File: src/rtl/pipeline_hazard_sequencer_pkg.sv
`default_nettype none
// +----------------------------------------------------------------------------+
// | pipeline_hazard_sequencer_pkg : shared encodings for the stall sequencer    |
// | Revision: 1.0                                                              |
// +----------------------------------------------------------------------------+
package pipeline_hazard_sequencer_pkg;

  localparam int REG_W  = 5;
  localparam int DATA_W = 32;

  localparam logic [31:0] NOP_INST = 32'h0000_0000;
  localparam logic [31:0] END_INST = 32'hFFFF_FFFF;

  typedef enum logic [1:0] {
    ST_RUN     = 2'd0,
    ST_BR_WAIT = 2'd1,
    ST_DRAIN   = 2'd2,
    ST_DONE    = 2'd3
  } state_e;

  function automatic logic [DATA_W-1:0] sat_inc(input logic [DATA_W-1:0] v);
    return (v == {DATA_W{1'b1}}) ? v : v + {{(DATA_W-1){1'b0}}, 1'b1};
  endfunction

endpackage
`default_nettype wire

File: src/rtl/pipeline_hazard_sequencer_if.sv
`default_nettype none
// +----------------------------------------------------------------------------+
// | pipeline_hazard_sequencer_if : ID/producer inputs and stall/flush outputs   |
// | Revision: 1.0                                                              |
// +----------------------------------------------------------------------------+
interface pipeline_hazard_sequencer_if;
  import pipeline_hazard_sequencer_pkg::*;

  logic [REG_W-1:0]  RsD;
  logic [REG_W-1:0]  RtD;
  logic              UsesRsD;
  logic              UsesRtD;
  logic              BranchD;
  logic              JumpD;
  logic              EndD;
  logic              RegWriteE;
  logic              RegWriteM;
  logic              RegWriteW;
  logic [REG_W-1:0]  WriteRegE;
  logic [REG_W-1:0]  WriteRegM;
  logic [REG_W-1:0]  WriteRegW;
  logic              HoldF;
  logic              HoldD;
  logic              FlushD;
  logic              FlushE;
  logic              Done;
  logic [DATA_W-1:0] StallCycles;

  // CPU datapath side: drives decode/producer info, consumes control
  modport master (
    output RsD, RtD, UsesRsD, UsesRtD, BranchD, JumpD, EndD,
           RegWriteE, RegWriteM, RegWriteW, WriteRegE, WriteRegM, WriteRegW,
    input  HoldF, HoldD, FlushD, FlushE, Done, StallCycles
  );

  modport slave (
    input  RsD, RtD, UsesRsD, UsesRtD, BranchD, JumpD, EndD,
           RegWriteE, RegWriteM, RegWriteW, WriteRegE, WriteRegM, WriteRegW,
    output HoldF, HoldD, FlushD, FlushE, Done, StallCycles
  );
endinterface
`default_nettype wire

File: src/rtl/pipeline_hazard_sequencer_hazard_match.sv
`default_nettype none
// +----------------------------------------------------------------------------+
// | hazard_match : combinational RAW comparator, both ID sources vs E/M/W       |
// | Revision: 1.0                                                              |
// +----------------------------------------------------------------------------+
module hazard_match
  import pipeline_hazard_sequencer_pkg::*;
#(
  parameter bit WB_WRITE_FIRST = 1'b0
) (
  input  wire logic [REG_W-1:0] rs_i,
  input  wire logic [REG_W-1:0] rt_i,
  input  wire logic             uses_rs_i,
  input  wire logic             uses_rt_i,
  input  wire logic             regwrite_e_i,
  input  wire logic             regwrite_m_i,
  input  wire logic             regwrite_w_i,
  input  wire logic [REG_W-1:0] writereg_e_i,
  input  wire logic [REG_W-1:0] writereg_m_i,
  input  wire logic [REG_W-1:0] writereg_w_i,
  output logic                  haz_o
);

  logic w_rs_hit;
  logic w_rt_hit;

  // $0 is hard-wired, so it can never be a true dependency
  function automatic logic src_match(input logic [REG_W-1:0] r);
    logic m;
    m = (regwrite_e_i && (writereg_e_i == r)) ||
        (regwrite_m_i && (writereg_m_i == r)) ||
        (!WB_WRITE_FIRST && regwrite_w_i && (writereg_w_i == r));
    return (r != '0) && m;
  endfunction

  always_comb begin
    w_rs_hit = uses_rs_i && src_match(rs_i);
    w_rt_hit = uses_rt_i && src_match(rt_i);
    haz_o    = w_rs_hit || w_rt_hit;
  end

endmodule
`default_nettype wire

File: src/rtl/pipeline_hazard_sequencer.sv
`default_nettype none
// +----------------------------------------------------------------------------+
// | pipeline_hazard_sequencer : RAW stall, branch/jump shadow and end drain    |
// | Revision: 1.0                                                              |
// +----------------------------------------------------------------------------+
module pipeline_hazard_sequencer
  import pipeline_hazard_sequencer_pkg::*;
#(
  parameter int BRANCH_BUBBLES = 3,
  parameter int DRAIN_CYCLES   = 4,
  parameter bit WB_WRITE_FIRST = 1'b0,
  parameter int CNT_W          = 4
) (
  input  wire logic CLK,
  input  wire logic RST,
  pipeline_hazard_sequencer_if.slave hz
);

  localparam logic [CNT_W-1:0] C_BR_LOAD = CNT_W'(BRANCH_BUBBLES - 1);
  localparam logic [CNT_W-1:0] C_DR_LOAD = CNT_W'(DRAIN_CYCLES - 1);
  localparam logic [CNT_W-1:0] C_ONE     = CNT_W'(1);

  state_e             state_q, state_d;
  logic [CNT_W-1:0]   cnt_q, cnt_d;
  logic [DATA_W-1:0]  stall_q, stall_d;

  logic w_haz;
  logic w_hold_f;
  logic w_hold_d;
  logic w_flush_d;
  logic w_flush_e;
  logic w_done;

  hazard_match #(
    .WB_WRITE_FIRST (WB_WRITE_FIRST)
  ) u_hazard_match (
    .rs_i         (hz.RsD),
    .rt_i         (hz.RtD),
    .uses_rs_i    (hz.UsesRsD),
    .uses_rt_i    (hz.UsesRtD),
    .regwrite_e_i (hz.RegWriteE),
    .regwrite_m_i (hz.RegWriteM),
    .regwrite_w_i (hz.RegWriteW),
    .writereg_e_i (hz.WriteRegE),
    .writereg_m_i (hz.WriteRegM),
    .writereg_w_i (hz.WriteRegW),
    .haz_o        (w_haz)
  );

  always_comb begin
    state_d   = state_q;
    cnt_d     = cnt_q;
    w_hold_f  = 1'b0;
    w_hold_d  = 1'b0;
    w_flush_d = 1'b0;
    w_flush_e = 1'b0;
    w_done    = 1'b0;

    case (state_q)
      ST_RUN: begin
        if (hz.EndD) begin
          w_hold_f  = 1'b1;
          w_flush_d = 1'b1;
          cnt_d     = C_DR_LOAD;
          state_d   = ST_DRAIN;
        end else if (w_haz) begin
          w_hold_f  = 1'b1;
          w_hold_d  = 1'b1;
          w_flush_e = 1'b1;
        end else if (hz.BranchD) begin
          w_flush_d = 1'b1;
          // A single-bubble branch resolves in time for the PC to move now
          if (BRANCH_BUBBLES > 1) begin
            w_hold_f = 1'b1;
            cnt_d    = C_BR_LOAD;
            state_d  = ST_BR_WAIT;
          end
        end else if (hz.JumpD) begin
          w_flush_d = 1'b1;
        end
      end

      ST_BR_WAIT: begin
        w_flush_d = 1'b1;
        if (cnt_q > C_ONE) begin
          w_hold_f = 1'b1;
          cnt_d    = cnt_q - C_ONE;
        end else begin
          cnt_d   = '0;
          state_d = ST_RUN;
        end
      end

      ST_DRAIN: begin
        w_hold_f  = 1'b1;
        w_flush_d = 1'b1;
        if (cnt_q == '0) begin
          state_d = ST_DONE;
        end else begin
          cnt_d = cnt_q - C_ONE;
        end
      end

      ST_DONE: begin
        w_hold_f  = 1'b1;
        w_flush_d = 1'b1;
        w_done    = 1'b1;
      end

      default: begin
        state_d = ST_RUN;
        cnt_d   = '0;
      end
    endcase

    stall_d = w_hold_f ? sat_inc(stall_q) : stall_q;
  end

  always_ff @(posedge CLK) begin
    if (RST) begin
      state_q <= ST_RUN;
      cnt_q   <= '0;
      stall_q <= '0;
    end else begin
      state_q <= state_d;
      cnt_q   <= cnt_d;
      stall_q <= stall_d;
    end
  end

  assign hz.HoldF       = w_hold_f;
  assign hz.HoldD       = w_hold_d;
  assign hz.FlushD      = w_flush_d;
  assign hz.FlushE      = w_flush_e;
  assign hz.Done        = w_done;
  assign hz.StallCycles = stall_q;

endmodule
`default_nettype wire

File: src/flat_wrapper.sv
// flat-port wrapper written by rule: the top's interface ports become plain ports
module pipeline_hazard_sequencer_flat import pipeline_hazard_sequencer_pkg::*;
#(
  parameter int BRANCH_BUBBLES = 3,
  parameter int DRAIN_CYCLES   = 4,
  parameter bit WB_WRITE_FIRST = 1'b0,
  parameter int CNT_W          = 4
)
  (CLK, RST, hz_RsD, hz_RtD, hz_UsesRsD, hz_UsesRtD, hz_BranchD, hz_JumpD, hz_EndD, hz_RegWriteE, hz_RegWriteM, hz_RegWriteW, hz_WriteRegE, hz_WriteRegM, hz_WriteRegW, hz_HoldF, hz_HoldD, hz_FlushD, hz_FlushE, hz_Done, hz_StallCycles);
  pipeline_hazard_sequencer_if hz_i ();
  input  wire logic CLK;
  input  wire logic RST;
  input wire logic [$bits(hz_i.RsD)-1:0] hz_RsD;
  input wire logic [$bits(hz_i.RtD)-1:0] hz_RtD;
  input wire logic [$bits(hz_i.UsesRsD)-1:0] hz_UsesRsD;
  input wire logic [$bits(hz_i.UsesRtD)-1:0] hz_UsesRtD;
  input wire logic [$bits(hz_i.BranchD)-1:0] hz_BranchD;
  input wire logic [$bits(hz_i.JumpD)-1:0] hz_JumpD;
  input wire logic [$bits(hz_i.EndD)-1:0] hz_EndD;
  input wire logic [$bits(hz_i.RegWriteE)-1:0] hz_RegWriteE;
  input wire logic [$bits(hz_i.RegWriteM)-1:0] hz_RegWriteM;
  input wire logic [$bits(hz_i.RegWriteW)-1:0] hz_RegWriteW;
  input wire logic [$bits(hz_i.WriteRegE)-1:0] hz_WriteRegE;
  input wire logic [$bits(hz_i.WriteRegM)-1:0] hz_WriteRegM;
  input wire logic [$bits(hz_i.WriteRegW)-1:0] hz_WriteRegW;
  output wire logic [$bits(hz_i.HoldF)-1:0] hz_HoldF;
  output wire logic [$bits(hz_i.HoldD)-1:0] hz_HoldD;
  output wire logic [$bits(hz_i.FlushD)-1:0] hz_FlushD;
  output wire logic [$bits(hz_i.FlushE)-1:0] hz_FlushE;
  output wire logic [$bits(hz_i.Done)-1:0] hz_Done;
  output wire logic [$bits(hz_i.StallCycles)-1:0] hz_StallCycles;
  assign hz_i.RsD = hz_RsD;
  assign hz_i.RtD = hz_RtD;
  assign hz_i.UsesRsD = hz_UsesRsD;
  assign hz_i.UsesRtD = hz_UsesRtD;
  assign hz_i.BranchD = hz_BranchD;
  assign hz_i.JumpD = hz_JumpD;
  assign hz_i.EndD = hz_EndD;
  assign hz_i.RegWriteE = hz_RegWriteE;
  assign hz_i.RegWriteM = hz_RegWriteM;
  assign hz_i.RegWriteW = hz_RegWriteW;
  assign hz_i.WriteRegE = hz_WriteRegE;
  assign hz_i.WriteRegM = hz_WriteRegM;
  assign hz_i.WriteRegW = hz_WriteRegW;
  assign hz_HoldF = hz_i.HoldF;
  assign hz_HoldD = hz_i.HoldD;
  assign hz_FlushD = hz_i.FlushD;
  assign hz_FlushE = hz_i.FlushE;
  assign hz_Done = hz_i.Done;
  assign hz_StallCycles = hz_i.StallCycles;
  pipeline_hazard_sequencer #(.BRANCH_BUBBLES(BRANCH_BUBBLES), .DRAIN_CYCLES(DRAIN_CYCLES), .WB_WRITE_FIRST(WB_WRITE_FIRST), .CNT_W(CNT_W)) u_core (.CLK(CLK), .RST(RST), .hz(hz_i));
endmodule
File: config.mk
export PLATFORM = ihp-sg13g2
export DESIGN_NAME = pipeline_hazard_sequencer_flat
export DESIGN_NICKNAME = d
export VERILOG_FILES = /design/src/rtl/pipeline_hazard_sequencer_pkg.sv /design/src/rtl/pipeline_hazard_sequencer_if.sv /design/src/rtl/pipeline_hazard_sequencer_hazard_match.sv /design/src/rtl/pipeline_hazard_sequencer.sv /design/src/flat_wrapper.sv
export SDC_FILE = /design/constraint.sdc
export NUM_CORES = 1
export LEC_CHECK = 0
export ABC_CLOCK_PERIOD_IN_PS = 2300
export BUFFER_PORTS_ARGS = -buffer_cell sg13g2_buf_2
export CAP_MARGIN = 20
export CORE_MARGIN = 20
export CORE_UTILIZATION = 55
export DETAILED_ROUTE_END_ITERATION = 12
export PLACE_DENSITY_LB_ADDON = 0.12
export SETUP_SLACK_MARGIN = 0.2
export SYNTH_ARGS = -nofsm -noshare
export SYNTH_HDL_FRONTEND = slang
export SYNTH_HIERARCHICAL = 1
export SYNTH_SLANG_ARGS = --single-unit
File: constraint.sdc
create_clock -name CLK -period 2.3 [get_ports CLK]
set_clock_uncertainty 0.15 [all_clocks]
set_input_delay 0.115 -clock CLK [delete_from_list [all_inputs] [get_ports CLK]]
set_output_delay 0.115 -clock CLK [all_outputs]
set_load 0.02 [all_outputs]
==> results of run 1 <==
-- logic make-up after synthesis --
family | count (synthesis)
DFF | 38
and+or+nand+nor | 155
muxes | 22
AOI/OAI and AO/OA | 43
xor gates and xnor gates | 31
buffers and inverters | 29
other | 1
-- flip-flops by register name, summed over array words and instances, names as in the netlist --
name	cells
u_core/hz.StallCycles	32
u_core/state_q	2
u_core/cnt_q	4
-- what timing repair did --
action	in CTS	in global routing
endpoints found under the hold margin	1	0
hold buffers	1	0
setup endpoints to repair	0	0
-- layer usage --
layer / vias up / global-route usage / share of wire
Metal1: 1353 / - / -
Metal2: 1104 / 0.196 / 0.55
Metal3: 45 / 0.111 / 0.42
Metal4: 0 / 0.00240 / 0.031
Metal5: - / 0 / 0
-- cell usage after synthesis (10+ instances only) --
library cell,n,area share
buf_1,11,0.016
and2_1,15,0.028
nor4_1,10,0.022
nor2b_1,23,0.043
o21ai_1,15,0.028
mux2_1,22,0.082
nand3_1,14,0.026
a21oi_1,13,0.024
xor2_1,24,0.072
nor3_1,13,0.024
nand4_1,10,0.022
dfrbpq_1,38,0.38
nand2_1,10,0.015
inv_1,14,0.016
nor2_1,34,0.051
-- final cells by class --
cell class                      count  share of cell area
Timing Repair Buffer               89               0.133
Multi-Input combinational cell    251               0.468
Tie cell                           38              0.0468
Clock inverter                      2             0.00185
Inverter                           14              0.0129
Sequential cell                    38               0.316
Clock buffer                        9              0.0221
-- worst min-delay path, delay by kind of cell --
kind,cells,cell delay (ns)
buf+inv,1,0.09
mux,1,0.11
simple gates,1,0.04
-- layout by cell type (no fill, tap or decap), types with 3 or more instances in the layout --
cell      netlist  layout
buf_2           1      71
dfrbpq_1       38      38
tiehi           1      38
nor2_1         34      34
xor2_1         24      24
nor2b_1        23      23
mux2_1         22      22
buf_1          11      17
inv_1          14      16
and2_1         15      15
o21ai_1        15      15
nand3_1        14      14
nor3_1         13      13
a21oi_1        13      13
nor4_1         10      10
nand4_1        10      10
nand2_1        10      10
buf_4           0       9
a221oi_1        7       7
xnor2_1         7       7
nand2b_1        6       6
and3_1          5       5
and4_1          5       5
a21o_1          4       4
or3_1           3       3
a22oi_1         3       3
-- worst paths after layout --
| kind | startpoint | end | cells past startpoint |
|---|---|---|---|
| min | RST | u_core/hz.StallCycles[11] | 3 |
| max reg2reg | u_core/hz.StallCycles[18] | u_core/hz.StallCycles[6] | 6 |
| max | hz_RsD[4] | u_core/hz.StallCycles[25] | 12 |
| min reg2reg | u_core/cnt_q[3] | u_core/cnt_q[3] | 2 |
-- where the power goes --
group,switching (mW),internal [mW]
sequential,0.0161,0.918
combinational,0.110,0.0856
clock,0.147,0.146
total,0.273,1.15
-- stage by stage --
| stage | setup slack, ns | cell area (sq um) | util | hold slack [ns] | instances |
|---|---|---|---|---|---|
| 4_1_cts | 0.399 | 5900 | 0.695 | 0.0137 | 441 |
| 3_5_place_dp | 0.167 | 5740 | 0.676 | 0.153 | 429 |
| 5_1_grt | 0.216 | 5900 | 0.695 | 0.0121 | 441 |
| 6_report | 0.390 | 5900 | 0.695 | 0.0134 | 441 |
| 3_3_place_gp | 0.205 | 5740 | 0.676 | 0.137 | 429 |
| 2_1_floorplan | 0.428 | 5130 | - | 0.0935 | 356 |
==> flow_summary.ini, run 1 <==
[outcome]
outcome = completed

[yosys]
synthCells = 319
muxShareOfSynthArea = 0.0821
synth_xor_area_frac = 0.0925
synthFlopType = dfrbpq_1
synth_comb_area_leader = simple AND/OR/NAND/NOR gates
yosysSeqAreaShare = 0.383
syn_area_sq_um = 4860
synth_compound_area_frac = 0.0932
synth.avg_cell_area_sq_um = 15.2
ys_ff_latch = 38
synth.distinct_cells = 32
yosysWarnings = 5
synth_simple_gate_area_frac = 0.300

[worst_setup_path]
worst-path-buf-inv = 2
critPathCaptureType = register
crit_path_start_kind = primary input
crit_family = simple AND/OR/NAND/NOR gates
required_ns = 2.26
cp_cell_sequence = buf_2 -> xor2_1 -> nor4_1 -> nand3_1 -> and3_1 -> o21ai_1 -> nor4_1 -> a21o_1 -> a221oi_1 -> buf_1 -> nand4_1 -> mux2_1
cp_slowest_cell = a221oi_1
reg2reg_slack_ns = 0.56
path_common_cell = nor4_1
crit_fanout = 8
crit_path_max_incr_delay_ns = 0.23
worstPathArrival_ns = 1.87
critical_path_class = primary input to register

[timing]
rsz0062_at_grt = no
slew_headroom = 0.878
hold_violations = 0
drv_fanout = 0
fin_crit_sh = 0.831
worstMarginPinSlew_ns = 0.306
fmax_ghz = 0.523
layout_min_cycle_time_ns = 1.91
drv_slew = 0
finalSetupViolations = 0
fin_setup_tns_ns = 0

[floorplanning]
die_area_sq_um = 18000
start_util = 0.573
core_sq_um = 8490
rows = 24
die_x_microns = 134
die_h_microns = 134
nWellTaps = 0
ios = 72

[cells_and_area]
multiInputGateArea_sq_um = 2760
nets = 476
antenna_cells = 0
nFillCells = 437
seqCellArea_sq_um = 1860
drive_above_1_share = 0.188
syn2layout_area_growth_pct = 21.3

[routing]
viasPerCell = 5.67
first_pass_iters = 4
wl_per_cell_microns = 21.8
ant_nets = 0
wl_microns = 9620
dr.first_iter.drc_count = 127
routed-wl-metal4_microns = 301
drt-metal2-wl_microns = 5300
vias = 2502
drcViolationCount = 0
metal3_wirelength_microns = 4010

[grt]
grt.overflow.total = 0
grtUsageTotal = 0.0746
grt_pass1_vias = 2507
grt_antenna_before_repair = 0
grt_pass1_wl_microns = 14900
grt_max_degree = 9

[clock_network]
postCtsSetupBuffers = 0
clkTransAtPathRegs_ns = 0.04
insertion_delay_ns = 0.23
cts.sinks = 38
postCtsResizedCells = 0
numCtsBuffers = 9
htree_levels = 3
ctsRootBufferMaster = buf_4
cts_tree = built
clk_path_buf_depth = 2

[power]
p_leak_nw = 187
power.density_nw_per_um2 = 241
power_mw = 1.42
ir_drop_mv = 1.88

[worst_hold_path]
worstHoldPathType = primary input to register

[placed_design]
port_buffers = 71
dp_hpwl_microns = 7960
place_congestion = 0.569

[run]
maxCapViolCount = 0
No activity file was read; power rests on OpenSTA's default activity.
==> run 2, diff against run 1 <==
ABC_AREA = 1   (was default)
ABC_CLOCK_PERIOD_IN_PS = 1800   (was 2300)
clock period = 1.8 ns   (was 2.3 ns; I/O delays follow)
==> run 2 against run 1 <==
The run now ends with negative setup slack unresolved. Sequential cell count unchanged. Non-clock buffer count up 135. Hold slack better by 0.072 ns. Global-route usage up 4.3 points. Cell count up 47%. Utilization up 24 points. Critical path depth up 6.
==> flow_summary.ini, run 2 <==
[outcome]
outcome = complete, but fails checks
violations = negative setup slack

[yosys]
ys_ff_latch = 38
synth.distinct_cells = 24
synth_commonest_cells = nand2_1, nor2_1, inv_1, dfrbpq_1, a21oi_1
synthFlopType = dfrbpq_1
synth_top_area_cell = dfrbpq_1
synth.avg_cell_area_sq_um = 12.5
synthTopCellsByArea = dfrbpq_1, nand2_1, nor2_1
syn_area_sq_um = 4780
yosysSeqAreaShare = 0.389
yosysMostFrequentCell = nand2_1
yosysWarnings = 5
synthCells = 382
synth_top_area_frac = 0.389

[power]
power_mw = 2.89
p_leak_nw = 111
ir_drop_mv = 10.9
power.density_nw_per_um2 = 383
swShare = 0.346
power_frac_seq = 0.470
p_int_mw = 1.89
power.net_switching_mw = 0.997
comb_power_share = 0.374
p_clk_frac = 0.156

[grt]
grtUsageTotal = 0.117
grt_max_degree = 9
grt_antenna_before_repair = 0
grt.overflow.total = 0
grt_pass1_vias = 3498
grt_pass1_wl_microns = 23000

[placed_design]
dp_hpwl_microns = 8850
place_congestion = 0.505
port_buffers = 71
pre_cts_ws_ns = -0.534

[worst_hold_path]
whs_path_depth = 4
min-delay-start = hz_EndD
worstHoldPathType = primary input to register

[timing]
worstMarginPinSlew_ns = 0.274
hold_violations = 0
drv_fanout = 0
drv_slew = 0
layout_min_cycle_time_ns = 3.05
setup_slack_ns = -1.25
fin_crit_sh = 1.69
slew_headroom = 0.891
fin_setup_tns_ns = -36.95
rsz0062_at_grt = yes
finalSetupViolations = 32
fmax_ghz = 0.328

[cells_and_area]
drive_above_1_share = 0.328
layout_common_cells = buf_1, buf_2, inv_1
nFillCells = 164
seqCellArea_sq_um = 1870
nets = 680
multiInputGateArea_sq_um = 2910
largest_register_ffs = 32
syn2layout_area_growth_pct = 57.5
antenna_cells = 0
final_common_cell = buf_1

[worst_setup_path]
r2r_cells = 18
crit_fanout = 8
endpoint = u_core/hz.StallCycles[3]
worstPathArrival_ns = 3.00
required_ns = 1.76
critical_path_class = register to register
crit_path_start_kind = register
critPathCaptureType = register
cp-startpoint = u_core/hz.StallCycles[0]
reg2reg_to = u_core/hz.StallCycles[3]
reg2reg_slack_ns = -1.25
reg2reg_from = u_core/hz.StallCycles[0]

[clock_network]
clkTransAtPathRegs_ns = 0.05
insertion_delay_ns = 0.24
htree_levels = 3
numCtsBuffers = 9
cts.sinks = 38
clk_path_buf_depth = 2
cts_tree = built
ctsRootBufferMaster = buf_4

[routing]
routed-wl-metal4_microns = 4260
ant_nets = 0
drt-metal2-wl_microns = 8870
wl_microns = 20600
vias = 4209
dr.first_iter.drc_count = 578
wl_per_cell_microns = 31.8
metal3_wirelength_microns = 7440
first_pass_iters = 5
drcViolationCount = 0
viasPerCell = 6.49

[floorplanning]
core_sq_um = 8050
rows = 23
start_util = 0.594
die_area_sq_um = 17800
ios = 72
die_x_microns = 133
nWellTaps = 0
die_h_microns = 133

[run]
maxCapViolCount = 0
## run 2: changes by cell type after synthesis, moves of 15 or more
cell     previous run  this run
nand2_1            10        82
inv_1              14        51
nor2_1             34        53
mux2_1             22         0
and2_1             15         0
a21oi_1            13        36
## run 2: metrics by stage
stage | hold slack (ns) | instances | util | instance area (sq um)
2_1_floorplan | -0.00425 | 419 | - | 5070
3_3_place_gp | 0.123 | 535 | 0.757 | 6100
3_5_place_dp | 0.126 | 535 | 0.757 | 6100
4_1_cts | 0.0192 | 630 | 0.862 | 6940
5_1_grt | 0.0735 | 649 | 0.935 | 7530
6_report | 0.0854 | 649 | 0.935 | 7530
## run 2: timing repair
item                                    4_1_cts  5_1_grt
pin swaps                                     3       44
setup buffers                                79       19
hold buffers                                  1        0
hold endpoints to repair                      6        0
gates resized for setup                      20      105
endpoints found under the setup margin       32       38
## run 2: worst max-delay path, stage by stage (launching register included)
cell      delay [ns]
dfrbpq_2        0.20
nand3_1         0.11
buf_4           0.12
nor3_2          0.12
nand4_1         0.16
buf_1           0.12
nor3_2          0.10
nand4_1         0.17
nor3_2          0.15
nand4_1         0.26
nor3_2          0.17
nand4_1         0.21
nor3_2          0.15
nand4_1         0.20
buf_2           0.15
buf_8           0.09
nand3_1         0.08
nand2_1         0.13
nor2_1          0.08
## run 2: power groups by stage
stage               clock, mW  combinational, mW  sequential, mW
global placement            0              0.760            1.36
CTS                     0.426              0.813            1.35
floorplan                   0              0.437            1.39
finish                  0.450               1.08            1.36
detailed placement          0              0.785            1.36
global route            0.477               1.13            1.36
## run 2: area by class of cell
type                            count  share of cell area
Timing Repair Buffer              224               0.264
Multi-Input combinational cell    279               0.386
Clock buffer                       13              0.0212
Inverter                           55              0.0429
Clock inverter                      2             0.00145
Tie cell                           38              0.0366
Sequential cell                    38               0.248
## run 2: routing by layer
layer | GRT usage | part of all wire | vias up
Metal5 | 0 | 0.0029 | -
Metal1 | - | - | 1742
Metal4 | 0.0301 | 0.21 | 15
Metal2 | 0.304 | 0.43 | 1911
Metal3 | 0.158 | 0.36 | 541
## run 2: cell families after synthesis
group / synth area share
DFF: 0.389
and+or+nand+nor: 0.351
xor gates and xnor gates: 0.0911
other: 0.00152
AOI/OAI and AO/OA: 0.0880
buffers and inverters: 0.0793
## run 2: worst min path at each step
stage	to
2_1_floorplan	u_core/cnt_q[0]
3_3_place_gp	u_core/cnt_q[3]
3_5_place_dp	u_core/cnt_q[3]
4_1_cts	u_core/state_q[0]
5_1_grt	u_core/state_q[0]
6_report	u_core/state_q[0]
==> run 3, diff against run 2 <==
CORE_UTILIZATION = 40   (was 55)
SKIP_CTS_REPAIR_TIMING = 1   (was default)
==> run 3 against run 2 <==
The run still ends with negative setup slack unresolved. Worst setup slack improved by 0.74 ns. Die area rose by 26%. Total power fell by 10%. Non-clock buffer count fell by 99. Utilization fell by 38 points. Global-route usage fell by 5.2 points. Sequential cell count did not move. Fmax rose by 32%. Hold slack got worse by 0.044 ns. Clock-buffer cell count rose by 1. Largest cell class unchanged.
==> flow_summary.ini, run 3 (synthesis gave the netlist of run 2 again) <==
[clock_network]
ctsRootBufferMaster = buf_4
insertion_delay_ns = 0.23
clk_path_buf_depth = 2
cts_tree = built
htree_levels = 3
cts.sinks = 38
clkTransAtPathRegs_ns = 0.05
numCtsBuffers = 9

[timing]
fin_crit_sh = 1.28
hold_violations = 0
fmax_ghz = 0.433
finalSetupViolations = 32
layout_min_cycle_time_ns = 2.31
fin_setup_tns_ns = -14.84
slew_headroom = 0.915
setup_slack_ns = -0.508
drv_fanout = 0
drv_slew = 0
worstMarginPinSlew_ns = 0.213
rsz0062_at_grt = yes

[power]
ir_drop_mv = 4.57
p_leak_nw = 333
power.density_nw_per_um2 = 406

[floorplanning]
start_util = 0.415
die_h_microns = 149
core_sq_um = 11500
die_area_sq_um = 22300
ios = 72
die_x_microns = 149
nWellTaps = 0
rows = 28

[routing]
wl_microns = 10600
ant_nets = 0
first_pass_iters = 4
drcViolationCount = 0
dr.first_iter.drc_count = 142
wl_per_cell_microns = 19.2
viasPerCell = 4.94
vias = 2722

[cells_and_area]
layout_common_cells = buf_2, nand2_1, inv_1
syn2layout_area_growth_pct = 33.7
final_common_cell = buf_2
nets = 581
drive_above_1_share = 0.232
postLayoutCellArea_sq_um = 6390
fin_cells = 551
largest_register_ffs = 32
antenna_cells = 0

[placed_design]
place_area_sq_um = 6030
place_congestion = 0.487
placedCellCount = 530
dp_hpwl_microns = 8650
port_buffers = 71

[grt]
grt_pass1_vias = 2764
grt_pass1_wl_microns = 16300
grt_max_degree = 9
grt.overflow.total = 0
grt_antenna_before_repair = 0
grtUsageTotal = 0.0651

[run]
maxCapViolCount = 0

[worst_setup_path]
crit_fanout = 8
critPathCaptureType = register
critical_path_class = register to register
cp_slowest_cell = dfrbpq_2
required_ns = 1.77
crit_path_max_incr_delay_ns = 0.19
crit_path_start_kind = register
cp_cell_sequence = nand3_1 -> nor3_2 -> nand4_1 -> nor3_2 -> nand4_1 -> nor3_2 -> nand4_1 -> buf_2 -> nor3_2 -> nand4_1 -> nor3_2 -> nand4_1 -> buf_4 -> nand2_2 -> buf_8 -> nand2_2 -> nand2_2 -> nor2_1
worstPathArrival_ns = 2.27

[worst_hold_path]
worstHoldPathType = primary input to register

[outcome]
violations = negative setup slack
outcome = complete, but fails checks
==> run 3: stage by stage <==
stage | worst slack (ns) | hold WS, ns | power, mW | utilization
after floorplan | -0.572 | -0.00425 | 1.82 | -
after global placement | -0.452 | 0.0863 | 2.08 | 0.523
after detailed placement | -0.538 | 0.0914 | 2.10 | 0.523
after CTS | -0.553 | -0.161 | 2.54 | 0.539
after global routing | -0.668 | 0.0631 | 2.75 | 0.554
final | -0.508 | 0.0416 | 2.60 | 0.554
==> run 3: worst paths after layout <==
check | from | end | slack, ns | cells past startpoint
min reg2reg | u_core/cnt_q[3] | u_core/cnt_q[3] | 0.14 | 2
max reg2reg | u_core/hz.StallCycles[2] | u_core/hz.StallCycles[6] | -0.51 | 18
max | u_core/hz.StallCycles[2] | u_core/hz.StallCycles[6] | -0.51 | 18
min | hz_EndD | u_core/state_q[0] | 0.04 | 4
==> run 3: worst max-delay path, delay by kind of cell (launching register included) <==
kind / cells / cell delay (ns)
buffers and inverters: 3 / 0.33
DFF: 1 / 0.19
and+or+nand+nor: 15 / 1.53
==> run 3: metal layers <==
layer | wire length [microns] | GRT usage | part of all wire | up-vias
Metal3 | 4560 | 0.102 | 0.43 | 40
Metal4 | 165 | 0 | 0.016 | 3
Metal5 | 34 | 0 | 0.0032 | -
Metal1 | - | - | - | 1537
Metal2 | 5810 | 0.166 | 0.55 | 1142
==> run 3: layout make-up <==
class | instances | area [sq um]
Timing Repair Buffer | 125 | 1130
Multi-Input combinational cell | 279 | 2640
Inverter | 55 | 310
Clock inverter | 2 | 10.9
Fill cell | 745 | 5140
Tie cell | 38 | 276
Sequential cell | 38 | 1870
Clock buffer | 14 | 167
==> run 3: power by group <==
| part | internal [mW] | total (mW) | switching (mW) |
|---|---|---|---|
| clock network | 0.218 | 0.436 | 0.217 |
| logic | 0.335 | 0.817 | 0.482 |
| registers | 1.29 | 1.34 | 0.0549 |
| total | 1.84 | 2.60 | 0.755 |
